Note: the PDK is modified. The flow below ran on ASAP7 with modified .lib files, in which the cells' delays, pin capacitances and power were randomly rescaled. The results are therefore not those of the original ASAP7. The other PDK files (.lef, .gds, wire RC) are unchanged.

## config.mk

```make
export PLATFORM = asap7
export DESIGN_NAME = sipo_rx_flat
export DESIGN_NICKNAME = d
export VERILOG_FILES = /design/src/rtl/sipo_rx_if.sv /design/src/rtl/sipo_rx.sv /design/src/flat_wrapper.sv
export SDC_FILE = /design/constraint.sdc
export NUM_CORES = 1
export LEC_CHECK = 0
export ABC_AREA = 1
export BC_NLDM_LIB_FILES = /design/modified/asap7sc7p5t_AO_RVT_FF_nldm_211120.lib /design/modified/asap7sc7p5t_INVBUF_RVT_FF_nldm_220122.lib /design/modified/asap7sc7p5t_OA_RVT_FF_nldm_211120.lib /design/modified/asap7sc7p5t_SIMPLE_RVT_FF_nldm_211120.lib /design/modified/asap7sc7p5t_SEQ_RVT_FF_nldm_220123.lib
export BUFFER_PORTS_ARGS = -buffer_cell BUFx2_ASAP7_75t_R
export CORE_AREA = 1 1 5.8 6
export CORNER = BC
export CTS_CLUSTER_DIAMETER = 25
export DETAILED_ROUTE_END_ITERATION = 10
export DIE_AREA = 0 0 6.8 7
export PLACE_DENSITY = 0.68
export SLEW_MARGIN = 15
export SYNTH_ARGS = -nofsm -noshare
export SYNTH_HDL_FRONTEND = slang
export SYNTH_SLANG_ARGS = --single-unit
```

## constraint.sdc

```tcl
# times in ps, capacitances in fF
create_clock -name clk -period 230 [get_ports clk]
set_clock_uncertainty 15 [all_clocks]
set_input_delay 46 -clock clk [delete_from_list [all_inputs] [get_ports clk]]
set_output_delay 46 -clock clk [all_outputs]
set_load 1 [all_outputs]
```

## src/rtl/sipo_rx_if.sv

```systemverilog
// sipo_rx_if: serial input and parallel-output handshake bundle for sipo_rx.
interface sipo_rx_if #(parameter int WIDTH = 4);
  logic sin;
  logic sin_valid;
  logic start;
  logic [WIDTH-1:0] dout;
  logic dout_valid;
  logic dout_ready;
  logic busy;
  logic overrun;
  modport master (output sin, sin_valid, start, dout_ready, input dout, dout_valid, busy, overrun);
  modport slave (input sin, sin_valid, start, dout_ready, output dout, dout_valid, busy, overrun);
endinterface

```

## src/rtl/sipo_rx.sv

```systemverilog
// sipo_rx: MSB-first serial-to-parallel receiver with valid/ready output and overrun pulse.
module sipo_rx #(
  parameter int WIDTH = 4
) (
  input  logic clk,
  input  logic reset,
  sipo_rx_if.slave bus
);
  localparam int CNT_W = $clog2(WIDTH + 1);
  localparam logic [0:0] IDLE = 1'b0;
  localparam logic [0:0] SHIFT = 1'b1;
  logic [0:0] state;
  logic [WIDTH-1:0] sr;
  logic [CNT_W-1:0] cnt;
  logic [WIDTH-1:0] dout_r;
  logic dout_valid_r;
  logic overrun_r;
  logic last;
  logic [WIDTH-1:0] word;
  assign word = {sr[WIDTH-2:0], bus.sin};
  assign last = state == SHIFT && bus.sin_valid && !bus.start && cnt == CNT_W'(WIDTH - 1);
  always_ff @(posedge clk or negedge reset) begin
    if (!reset) begin
      state <= IDLE;
      sr <= '0;
      cnt <= '0;
      dout_r <= '0;
      dout_valid_r <= 1'b0;
      overrun_r <= 1'b0;
    end else begin
      if (bus.sin_valid && bus.start) begin
        state <= SHIFT;
        sr <= {{(WIDTH-1){1'b0}}, bus.sin};
        cnt <= CNT_W'(1);
      end else if (bus.sin_valid && state == SHIFT) begin
        sr <= word;
        cnt <= last ? '0 : cnt + CNT_W'(1);
        state <= last ? IDLE : SHIFT;
      end
      // a completed word is only taken if the register is free or being drained this edge
      overrun_r <= last && dout_valid_r && !bus.dout_ready;
      if (last && (!dout_valid_r || bus.dout_ready)) begin
        dout_r <= word;
        dout_valid_r <= 1'b1;
      end else if (dout_valid_r && bus.dout_ready) begin
        dout_valid_r <= 1'b0;
      end
    end
  end
  assign bus.dout = dout_r;
  assign bus.dout_valid = dout_valid_r;
  assign bus.busy = state == SHIFT;
  assign bus.overrun = overrun_r;
endmodule

```

## src/flat_wrapper.sv

```systemverilog
// flat-port wrapper written by rule: the top's interface ports become plain ports
module sipo_rx_flat 
#(
  parameter int WIDTH = 4
)
  (clk, reset, bus_sin, bus_sin_valid, bus_start, bus_dout_ready, bus_dout, bus_dout_valid, bus_busy, bus_overrun);
  sipo_rx_if #(.WIDTH(WIDTH)) bus_i ();
  input  logic clk;
  input  logic reset;
  input wire logic [$bits(bus_i.sin)-1:0] bus_sin;
  input wire logic [$bits(bus_i.sin_valid)-1:0] bus_sin_valid;
  input wire logic [$bits(bus_i.start)-1:0] bus_start;
  input wire logic [$bits(bus_i.dout_ready)-1:0] bus_dout_ready;
  output wire logic [$bits(bus_i.dout)-1:0] bus_dout;
  output wire logic [$bits(bus_i.dout_valid)-1:0] bus_dout_valid;
  output wire logic [$bits(bus_i.busy)-1:0] bus_busy;
  output wire logic [$bits(bus_i.overrun)-1:0] bus_overrun;
  assign bus_i.sin = bus_sin;
  assign bus_i.sin_valid = bus_sin_valid;
  assign bus_i.start = bus_start;
  assign bus_i.dout_ready = bus_dout_ready;
  assign bus_dout = bus_i.dout;
  assign bus_dout_valid = bus_i.dout_valid;
  assign bus_busy = bus_i.busy;
  assign bus_overrun = bus_i.overrun;
  sipo_rx #(.WIDTH(WIDTH)) u_core (.clk(clk), .reset(reset), .bus(bus_i));
endmodule
```

## asap7_excerpts/config.mk

```make
# From asap7/config.mk (excerpt)
# A value set with ?= is a default, which the design's own settings replace.
export DONT_USE_CELLS          = *x1p*_ASAP7* *xp*_ASAP7*
export DONT_USE_CELLS          += SDF* ICG*
export IO_PLACER_H             ?= M4
export IO_PLACER_V             ?= M5
export MIN_ROUTING_LAYER       ?= M2
export MIN_CLK_ROUTING_LAYER   ?= M4
export MAX_ROUTING_LAYER       ?= M7
```

## asap7_excerpts/tech.lef

```lef
# From asap7/lef/asap7_tech_1x_201209.lef (excerpt)
LAYER M2
  TYPE ROUTING ;
  DIRECTION HORIZONTAL ;
  WIDTH 0.018 ;
  PITCH 0.045 0.036 ;
END M2
LAYER M3
  TYPE ROUTING ;
  DIRECTION VERTICAL ;
  PITCH 0.036 ;
  WIDTH 0.018 ;
END M3
LAYER M4
  TYPE ROUTING ;
  DIRECTION HORIZONTAL ;
  PITCH 0.048 ;
  WIDTH 0.024 ;
END M4
LAYER M5
  TYPE ROUTING ;
  DIRECTION VERTICAL ;
  PITCH 0.048 ;
  WIDTH 0.024 ;
END M5
LAYER M6
  TYPE ROUTING ;
  DIRECTION HORIZONTAL ;
  PITCH 0.064 ;
  WIDTH 0.032 ;
END M6
LAYER M7
  TYPE ROUTING ;
  DIRECTION VERTICAL ;
  PITCH 0.064 ;
  WIDTH 0.032 ;
  TYPE ROUTING ;
  DIRECTION VERTICAL ;
END M7
# From asap7/lef/asap7sc7p5t_28_R_1x_220121a.lef (excerpt)
SITE asap7sc7p5t
  CLASS CORE ;
  SIZE 0.054 BY 0.270 ;
END asap7sc7p5t
```

## asap7_excerpts/setRC.tcl

```tcl
# From asap7/setRC.tcl (excerpt)
# kohm/um and fF/um, for estimates until the routed wires are extracted.
set_layer_rc -layer M2 -resistance 4.62311E-02 -capacitance 1.84542E-01
set_layer_rc -layer M3 -resistance 3.63251E-02 -capacitance 1.53955E-01
set_layer_rc -layer M4 -resistance 2.03083E-02 -capacitance 1.89434E-01
set_layer_rc -layer M5 -resistance 1.93005E-02 -capacitance 1.71593E-01
set_layer_rc -layer M6 -resistance 1.18619E-02 -capacitance 1.76146E-01
set_layer_rc -layer M7 -resistance 1.25311E-02 -capacitance 1.47030E-01
set_wire_rc -signal -resistance 3.23151E-02 -capacitance 1.73323E-01
set_wire_rc -clock -resistance 5.13971E-02 -capacitance 1.44549E-01
```

## asap7_excerpts/modified/cells.lib

```liberty
/* modified .lib: these are not the original PDK's values */
/* Excerpt of the modified library that the flow read. Cells: for some kinds of gate, the type with
   the most instances after synthesis. Some cells of the worst setup path after layout are included.
   Some of that path's arcs have their delay table, with only the index points near the path's slews
   and loads. Where several tables fit an arc's edges, the slowest sets its delay; tables that set
   no delay on this path are left out. Further tables are examples, with their first few index
   points only. Units and nominal conditions, the same in each file, are given once. Other cells,
   attributes and tables are omitted. */
/* /design/modified/asap7sc7p5t_AO_RVT_FF_nldm_211120.lib (modified) */
library (asap7sc7p5t_AO_RVT_FF_nldm_211120) {
  delay_model : table_lookup;
  capacitive_load_unit (1,ff);
  leakage_power_unit : "1pW";
  time_unit : "1ps";
  voltage_unit : "1V";
  nom_voltage : 0.77;
  lu_table_template (delay_template_7x7_x1) {
    variable_1 : input_net_transition;
    variable_2 : total_output_net_capacitance;
  }
  cell (AO22x1_ASAP7_75t_R) {
    area : 0.13122;
    leakage_power () {
      value : 99.9099;
    }
    pin (Y) {
      direction : output;
      function : "(A1 * A2) + (B1 * B2)";
      max_capacitance : 46.08;
      timing () {
        related_pin : "A1";
        timing_sense : positive_unate;
        timing_type : combinational;
        cell_rise (delay_template_7x7_x1) {
          index_1 ("5, 10, 20");
          index_2 ("0.72, 1.44, 2.88");
          values ( \
            "19.5777, 22.7084, 28.1104", \
            "20.7908, 23.9174, 29.3193", \
            "23.0828, 26.2241, 31.6339" \
          );
        }
      }
    }
    pin (A1) {
      direction : input;
      capacitance : 0.572867;
    }
    pin (A2) {
      direction : input;
      capacitance : 0.622508;
    }
    pin (B1) {
      direction : input;
      capacitance : 0.606491;
    }
    pin (B2) {
      direction : input;
      capacitance : 0.643258;
    }
  }
}
/* /design/modified/asap7sc7p5t_INVBUF_RVT_FF_nldm_220122.lib (modified) */
library (asap7sc7p5t_INVBUF_RVT_FF_nldm_211120) {
  lu_table_template (delay_template_7x7_x1) {
    variable_1 : input_net_transition;
    variable_2 : total_output_net_capacitance;
  }
  power_lut_template (power_template_7x7_x1) {
    variable_1 : input_transition_time;
    variable_2 : total_output_net_capacitance;
  }
  cell (INVx1_ASAP7_75t_R) {
    area : 0.04374;
    leakage_power () {
      value : 28.7023;
    }
    pin (Y) {
      direction : output;
      function : "!A";
      max_capacitance : 46.08;
      internal_power () {
        related_pin : "A";
        rise_power (power_template_7x7_x1) {
          index_1 ("5, 10, 20");
          index_2 ("0.72, 1.44");
          values ( \
            "0.165481, 0.17043", \
            "0.15933, 0.162308", \
            "0.161478, 0.162642" \
          );
        }
      }
    }
    pin (A) {
      direction : input;
      capacitance : 0.875156;
    }
  }
  cell (INVx2_ASAP7_75t_R) {
    area : 0.05832;
    pin (Y) {
      direction : output;
      function : "!A";
      max_capacitance : 92.16;
      timing () {
        related_pin : "A";
        timing_sense : negative_unate;
        timing_type : combinational;
        cell_fall (delay_template_7x7_x1) {
          index_1 ("10, 20, 40");
          index_2 ("5.76, 11.52, 23.04");
          values ( \
            "13.8342, 22.1888, 38.6771", \
            "17.5472, 26.0528, 42.6096", \
            "22.7867, 33.4608, 50.658" \
          );
        }
      }
    }
    pin (A) {
      direction : input;
      capacitance : 1.69018;
    }
  }
  cell (INVx4_ASAP7_75t_R) {
    area : 0.08748;
    pin (Y) {
      direction : output;
      function : "!A";
      max_capacitance : 184.32;
      timing () {
        related_pin : "A";
        timing_sense : negative_unate;
        timing_type : combinational;
        cell_fall (delay_template_7x7_x1) {
          index_1 ("40, 80");
          index_2 ("2.88, 5.76, 11.52");
          values ( \
            "11.0626, 15.7769, 22.9514", \
            "13.6867, 19.9081, 29.403" \
          );
        }
      }
    }
    pin (A) {
      direction : input;
      capacitance : 3.31942;
    }
  }
}
/* /design/modified/asap7sc7p5t_OA_RVT_FF_nldm_211120.lib (modified) */
library (asap7sc7p5t_OA_RVT_FF_nldm_211120) {
  lu_table_template (delay_template_7x7_x1) {
    variable_1 : input_net_transition;
    variable_2 : total_output_net_capacitance;
  }
  power_lut_template (power_template_7x7_x1) {
    variable_1 : input_transition_time;
    variable_2 : total_output_net_capacitance;
  }
  cell (OAI21x1_ASAP7_75t_R) {
    area : 0.11664;
    leakage_power () {
      value : 86.0801;
    }
    pin (Y) {
      direction : output;
      function : "(!A1 * !A2) + (!B)";
      max_capacitance : 46.08;
      timing () {
        related_pin : "A2";
        timing_sense : negative_unate;
        timing_type : combinational;
        cell_rise (delay_template_7x7_x1) {
          index_1 ("10, 20, 40");
          index_2 ("2.88, 5.76");
          values ( \
            "15.4204, 23.2768", \
            "17.9854, 25.8804", \
            "22.0136, 30.8096" \
          );
        }
      }
      timing () {
        related_pin : "B";
        timing_sense : negative_unate;
        timing_type : combinational;
        when : "(!A1 * A2)";
        cell_rise (delay_template_7x7_x1) {
          index_1 ("5, 10");
          index_2 ("0.72, 1.44, 2.88");
          values ( \
            "4.83137, 5.93224, 8.10314", \
            "6.17429, 7.57292, 9.8889" \
          );
        }
      }
      internal_power () {
        related_pin : "B";
        when : "(!A1 * A2)";
        rise_power (power_template_7x7_x1) {
          index_1 ("5, 10, 20");
          index_2 ("0.72, 1.44");
          values ( \
            "0.273482, 0.27877", \
            "0.267146, 0.270337", \
            "0.267222, 0.269644" \
          );
        }
      }
    }
    pin (A1) {
      direction : input;
      capacitance : 1.40031;
    }
    pin (A2) {
      direction : input;
      capacitance : 1.21918;
    }
    pin (B) {
      direction : input;
      capacitance : 1.55815;
    }
  }
}
/* /design/modified/asap7sc7p5t_SIMPLE_RVT_FF_nldm_211120.lib (modified) */
library (asap7sc7p5t_SIMPLE_RVT_FF_nldm_250407) {
  lu_table_template (delay_template_7x7) {
    variable_1 : input_net_transition;
    variable_2 : total_output_net_capacitance;
  }
  cell (AND3x4_ASAP7_75t_R) {
    area : 0.20412;
    cell_leakage_power : 173.509;
    leakage_power () {
      value : 173.509;
    }
    pin (Y) {
      direction : output;
      function : "(A * B * C)";
      max_capacitance : 184.32;
      timing () {
        related_pin : "A";
        timing_sense : positive_unate;
        timing_type : combinational;
        cell_rise (delay_template_7x7) {
          index_1 ("5, 10, 20");
          index_2 ("2.88, 5.76");
          values ( \
            "18.7174, 21.6403", \
            "20.0733, 22.9949", \
            "22.8135, 25.7232" \
          );
        }
      }
    }
    pin (A) {
      direction : input;
      capacitance : 1.35657;
    }
    pin (B) {
      direction : input;
      capacitance : 1.30089;
    }
    pin (C) {
      direction : input;
      capacitance : 1.34524;
    }
  }
  cell (NAND2x2_ASAP7_75t_R) {
    area : 0.1458;
    cell_leakage_power : 147.507;
    leakage_power () {
      value : 147.507;
    }
    pin (Y) {
      direction : output;
      function : "(!A) + (!B)";
      max_capacitance : 92.16;
      timing () {
        related_pin : "A";
        timing_sense : negative_unate;
        timing_type : combinational;
        cell_rise (delay_template_7x7) {
          index_1 ("5, 10, 20");
          index_2 ("1.44, 2.88, 5.76");
          values ( \
            "8.31841, 10.4975, 14.7272", \
            "10.0965, 12.2888, 16.5455", \
            "13.2032, 15.8273, 20.2683" \
          );
        }
      }
    }
    pin (A) {
      direction : input;
      capacitance : 2.41395;
    }
    pin (B) {
      direction : input;
      capacitance : 2.55502;
    }
  }
  cell (NOR2x2_ASAP7_75t_R) {
    area : 0.1458;
    cell_leakage_power : 71.5637;
    leakage_power () {
      value : 71.5637;
    }
    pin (Y) {
      direction : output;
      function : "(!A * !B)";
      max_capacitance : 92.16;
      timing () {
        related_pin : "A";
        timing_sense : negative_unate;
        timing_type : combinational;
        cell_rise (delay_template_7x7) {
          index_1 ("5, 10, 20");
          index_2 ("1.44, 2.88, 5.76");
          values ( \
            "8.53712, 10.9474, 15.6536", \
            "10.0394, 12.5335, 17.2684", \
            "11.9792, 14.9626, 20.2174" \
          );
        }
      }
    }
    pin (A) {
      direction : input;
      capacitance : 3.05705;
    }
    pin (B) {
      direction : input;
      capacitance : 3.22854;
    }
  }
  cell (OR2x2_ASAP7_75t_R) {
    area : 0.08748;
    cell_leakage_power : 100.391;
    leakage_power () {
      value : 100.391;
    }
    pin (Y) {
      direction : output;
      function : "(A) + (B)";
      max_capacitance : 92.16;
      timing () {
        related_pin : "B";
        timing_sense : positive_unate;
        timing_type : combinational;
        cell_fall (delay_template_7x7) {
          index_1 ("10, 20, 40");
          index_2 ("1.44, 2.88");
          values ( \
            "18.9558, 21.579", \
            "22.197, 24.8056", \
            "27.1307, 29.8344" \
          );
        }
      }
    }
    pin (A) {
      direction : input;
      capacitance : 0.648754;
    }
    pin (B) {
      direction : input;
      capacitance : 0.646407;
    }
  }
  cell (TIEHIx1_ASAP7_75t_R) {
    area : 0.04374;
    cell_leakage_power : 0.56215;
    leakage_power () {
      value : 0.56215;
    }
    pin (H) {
      direction : output;
      function : "1";
    }
  }
  cell (XOR2x2_ASAP7_75t_R) {
    area : 0.16038;
    cell_leakage_power : 217.654;
    leakage_power () {
      value : 217.654;
    }
    pin (Y) {
      direction : output;
      function : "(A * !B) + (!A * B)";
      max_capacitance : 92.16;
      timing () {
        related_pin : "A";
        timing_sense : non_unate;
        timing_type : combinational;
        cell_rise (delay_template_7x7) {
          index_1 ("5, 10");
          index_2 ("1.44, 2.88");
          values ( \
            "31.6857, 35.2319", \
            "33.6984, 37.2503" \
          );
        }
      }
    }
    pin (A) {
      direction : input;
      capacitance : 1.10537;
    }
    pin (B) {
      direction : input;
      capacitance : 1.20073;
    }
  }
}
/* /design/modified/asap7sc7p5t_SEQ_RVT_FF_nldm_220123.lib (modified) */
library (asap7sc7p5t_SEQ_RVT_FF_nldm_220123) {
  lu_table_template (delay_template_7x7) {
    variable_1 : input_net_transition;
    variable_2 : total_output_net_capacitance;
  }
  power_lut_template (passive_power_template_7x1) {
    variable_1 : input_transition_time;
  }
  cell (DFFASRHQNx1_ASAP7_75t_R) {
    area : 0.37908;
    leakage_power () {
      value : 232.619;
    }
    pin (QN) {
      direction : output;
      function : "IQN";
      max_capacitance : 46.08;
      timing () {
        related_pin : "CLK";
        timing_sense : non_unate;
        timing_type : rising_edge;
        cell_rise (delay_template_7x7) {
          index_1 ("10, 20, 40");
          index_2 ("2.88, 5.76, 11.52");
          values ( \
            "60.2701, 72.4618, 93.2518", \
            "63.6818, 75.8773, 96.6595", \
            "68.6314, 80.8261, 101.6" \
          );
        }
      }
    }
    pin (CLK) {
      direction : input;
      capacitance : 0.52831;
      internal_power () {
        when : "(!D * !RESETN * !SETN * !QN)";
        rise_power (passive_power_template_7x1) {
          index_1 ("5, 10, 20");
          values ( \
            "0.29436, 0.290101, 0.285975" \
          );
        }
      }
    }
    pin (D) {
      direction : input;
      capacitance : 0.6546;
    }
    pin (RESETN) {
      direction : input;
      capacitance : 0.843054;
    }
    pin (SETN) {
      direction : input;
      capacitance : 1.22268;
    }
    ff (IQN,IQNN) {
      clear : "!SETN";
      clocked_on : "CLK";
      next_state : "!D";
      preset : "!RESETN";
    }
  }
}
```

# results with the modified .lib
# [The excerpt's cells in the synthesized netlist]
[synth_cells_by_type] lib_cell="INVx1" count=15 area_um2=0.656
[synth_cells_by_type] lib_cell="DFFASRHQNx1" count=13 area_um2=4.928
[synth_cells_by_type] lib_cell="OAI21x1" count=12 area_um2=1.400
[synth_cells_by_type] lib_cell="AO22x1" count=3 area_um2=0.394
[synth_cells_by_type] lib_cell="AND3x4" count=2 area_um2=0.408
[synth_cells_by_type] lib_cell="NAND2x2" count=2 area_um2=0.292
[synth_cells_by_type] lib_cell="INVx2" count=2 area_um2=0.117
[synth_cells_by_type] lib_cell="XOR2x2" count=1 area_um2=0.160
[synth_cells_by_type] lib_cell="NOR2x2" count=1 area_um2=0.146
[synth_cells_by_type] lib_cell="INVx4" count=1 area_um2=0.087
[synth_cells_by_type] lib_cell="OR2x2" count=1 area_um2=0.087
[synth_cells_by_type] lib_cell="TIEHIx1" count=1 area_um2=0.044
[synth_cells_by_type] lib_cell="types not in the excerpt (7)" count=8 area_um2=0.846
[synth_cells_by_type] lib_cell="all cells" count=62 area_um2=9.564

# [Worst setup path after layout, arc by arc]
# With extracted wires. A load is pins plus wire; the timer also models wire resistance, so a delay can differ from the table's value at that load.
[layout_launch] kind="register to register" launch_clk_at_ps=27.1
[layout_path_arcs] lib_cell="DFFASRHQNx1" pins="CLK to QN" edges="rise to rise" input_wire_delay_ps=0.0 input_transition_ps=15.5 output_load_fF=4.91 cell_delay_ps=70.5
[layout_path_arcs] lib_cell="INVx4" pins="A to Y" edges="rise to fall" input_wire_delay_ps=0.4 input_transition_ps=51.1 output_load_fF=3.45 cell_delay_ps=12.7
[layout_path_arcs] lib_cell="OAI21x1" pins="A2 to Y" edges="fall to rise" input_wire_delay_ps=0.2 input_transition_ps=17.3 output_load_fF=5.13 cell_delay_ps=23.2
[layout_path_arcs] lib_cell="INVx2" pins="A to Y" edges="rise to fall" input_wire_delay_ps=0.4 input_transition_ps=38.8 output_load_fF=7.00 cell_delay_ps=24.4
[layout_path_arcs] lib_cell="OR2x2" pins="B to Y" edges="fall to fall" input_wire_delay_ps=0.7 input_transition_ps=33.0 output_load_fF=1.64 cell_delay_ps=25.7
[layout_path_arcs] lib_cell="OAI21x1" pins="B to Y" edges="fall to rise" input_wire_delay_ps=0.1 input_transition_ps=9.8 output_load_fF=0.84 cell_delay_ps=6.3
[layout_path_end] t_arrival_ps=191.9 required_ps=226.5 setup_slack_ps=34.6

# results with the modified .lib
==> summary.md <==
| Metric | Value |
|---|---|
| Run status | finished, final reports clean |
| Setup bufs post-CTS | 0 |
| Final core utilization | 54.0% |
| Final period util | around 85% |
| Critical Path End Type | register |
| Fill cells | 129 |
| Post-route DRC violation count | 0 |
| Startpoint Class | register |
| Net Sw Power | about 0.11 mW |
| Power Total | approximately 0.24 mW |
| H-tree depth | 1 |
| CP Cell Sequence | INVx4 -> OAI21x1 -> INVx2 -> OR2x2 -> OAI21x1 |
| Crit-path most repeated cell | OAI21x1 |
| FF-to-FF Start | u_core.bus.busy$_DFFE_PN0P_ |
| # clock sinks | 13 |
| Worst-margin pin slew | slightly above 50 ps |
| Largest net degree at the start of global routing | 14 |
| Vias in the first global route | approximately 610 |
| Sequential Power Share | about two fifths |
| Uppermost layer routed | M5 |
| Diode count | 0 |
| Complex-gate fraction of the synthesized area | ~22% |
| Setup slack at placement | around 37 ps |
| Period minus WS final | slightly below 200 ps |
| Setup TNS | 0 ps |
| PD cells | 19600 nW/µm² |
| Flop2flop setup slack | between 30 and 40 ps |
| Chip Height | 7 µm |
| Vias | ~600 |
| Max stage delay on crit path | just over 70 ps |
| Avg Synthesized Cell Area | 0.154 µm² |
| Hold Buf Count CTS | 1 |
| Die area | ~48 µm² |
| M2 WL | just under 60 µm |
| Share of cells above drive strength 1 | 32.6% |
| CTS max path bufs | 2 |
| # port buffers | 12 |
| Commonest non-fill, non-tap cell in the layout | BUFx2 |
| CP max FO | 5 |
| Chip width | between 6 and 7 µm |
| Worst reg2reg path depth | 5 |
| Final Slew Violations | 0 |
| Sequential fraction of the synthesis area | around half |
| Worst-path clk slew | ~16 ps |
| Cell Area, Placed | ~12 µm² |
| Worst Setup EP | u_core.cnt[2]$_DFFE_PN0P_ |
| Post-detailed-route via-to-cell ratio | between 4 and 5 |
| Ys Warns | 1 |
| Wirelength per Cell | between 1 and 1.5 µm |
| Switch share | 44.7% |
| Crit path DAT | about 190 ps |
| Worst skew pair latency | 27 ps |
| WP depth | 5 |
| Io pins | 13 |
| Yosys reg bits | 13 |
| Largest family of logic cells by synthesized area | compound AO/OA/AOI/OAI gates |
| Final HPWL from detailed placement | roughly 120 µm |
| Row count | 18 |
| DR WL M4 | 10 µm |
| M3 WL | roughly 69 µm |
| Post-synthesis xor/xnor area fraction | 1.68% |
| RSZ-0062 raised after global routing | no |
| 1st-iter DRT viols | 2 |
| Adder-cell share of the synthesized area | 0% |
| Most frequent cells in the layout | BUFx2 (17), INVx1 (15), DFFASRHQNx1 (13), TIEHIx1 (13), OAI21x1 (12) |
| First-pass GRT wire length | roughly 270 µm |
| Max cap viols | 0 |
| Reg2reg end | u_core.cnt[2]$_DFFE_PN0P_ |
| CTS Root Cell | BUFx2 |
| Grt total ovfl | 0 |
| Mapped Cells | between 60 and 70 |
| Int Power | roughly 0.13 mW |
| Post-synthesis cell type count | 19 |
| Final worst setup slack | approximately 35 ps |
| Comb power frac | roughly two fifths |
| Buf+Inv Stages, Crit Path | 2 |
| Core Area | about 23 µm² |
| Final hold vios | 0 |
| Maximum vdd drop | approximately 7.0 mV |
| Fin nets | 99 |
| Final wirelength | 147 µm |
| Crit path required time | approximately 230 ps |
| Resized cells post-CTS | 0 |
| Simple-gate area share of the yosys netlist | between 15 and 20% |
| Area Overhead vs Synth | 30.3% |
| Top delay family on crit path | flip-flops |
| Inserted Clock Buffers | 3 |
| Post-route ant nets | 0 |
| CP Class | reg2reg |
| Hold crit path type | in2async |
| Final Instance Area | around 12 µm² |
| Final setup fails | 0 |
| Slowest CP cell | DFFASRHQNx1 |
| Synthesized cell area | ~9.6 µm² |
| Initial Utilization | about two fifths |
| Max_slew headroom | between 80% and 90% |
| Clk pwr share | roughly 19% |
| CP Launch Point | u_core.bus.busy$_DFFE_PN0P_ |
| Fmax | ~5000 MHz |
| Placer congestion estimate | approximately 0.46 |
| CTS tree | done |
| Tot GR Track Use | approximately 4.5% |
| Pre-Repair DR Iteration Count | 2 |
| Leakage | 5.48 nW |
-- final cells by class --
type	count	area (µm²)	share of cell area [%]
multi-input combinational	30	3.73	29.9
tap	36	1.05	8.42
tie	13	0.569	4.56
timing repair buffer	14	1.04	8.30
sequential	13	4.93	39.5
inverter	18	0.860	6.90
clock buffer	4	0.292	2.34
-- kinds of logic after synthesis --
group	count (synthesis)
DFF	13
buffers and inverters	18
AOI/OAI and AO/OA	18
other	1
and+or+nand+nor	11
xor gates and xnor gates	1
-- synthesized netlist by cell type, drive strengths merged --
cell type | n | share of area [%]
INV | 18 | 9.0
DFFASRHQN | 13 | 52
OAI21 | 12 | 15
NAND2 | 4 | 4.9
AND3 | 3 | 5.2
AO22 | 3 | 4.1
AND2 | 1 | 0.91
AO21 | 1 | 0.91
NAND3 | 1 | 1.7
NOR2 | 1 | 1.5
OA21 | 1 | 1.1
OAI22 | 1 | 1.5
OR2 | 1 | 0.91
TIEHI | 1 | 0.46
XOR2 | 1 | 1.7
-- power by group through the flow --
stage	logic [mW]	registers (mW)	clock network, mW
3_3_place_gp	0.0991	0.101	0
4_1_cts	0.100	0.100	0.0460
3_5_place_dp	0.0997	0.102	0
2_1_floorplan	0.0734	0.105	0
5_1_grt	0.106	0.101	0.0487
6_report	0.0991	0.0998	0.0451
-- sequential cells by signal (all words and copies together), names as in the netlist --
name                   count
u_core.sr                  3
u_core.bus.busy            1
u_core.cnt                 3
u_core.bus.dout            4
u_core.bus.overrun         1
u_core.bus.dout_valid      1
-- metrics by stage --
| step | instances | hold slack (ps) |
|---|---|---|
| after floorplan | 74 | 9.70 |
| after global placement | 123 | 29.6 |
| after detailed placement | 123 | 29.4 |
| after CTS | 128 | 6.59 |
| after global routing | 128 | 6.64 |
| final | 128 | 5.98 |
-- worst min path at each step --
stage | from | end | slack (ps)
after floorplan | reset | u_core.bus.busy$_DFFE_PN0P_ | 10
after global placement | reset | u_core.sr[2]$_DFFE_PN0P_ | 30
after detailed placement | reset | u_core.sr[2]$_DFFE_PN0P_ | 29
after CTS | reset | u_core.sr[2]$_DFFE_PN0P_ | 7
after global routing | reset | u_core.sr[2]$_DFFE_PN0P_ | 7
final | reset | u_core.sr[2]$_DFFE_PN0P_ | 6
-- routing by layer --
layer	up-vias	global-route usage, %
M1	239	-
M2	334	9.36
M3	21	8.33
M4	12	1.76
M5	0	2.66
M6	0	0
M7	-	0
Note: power is estimated with default switching activity, not from simulation.
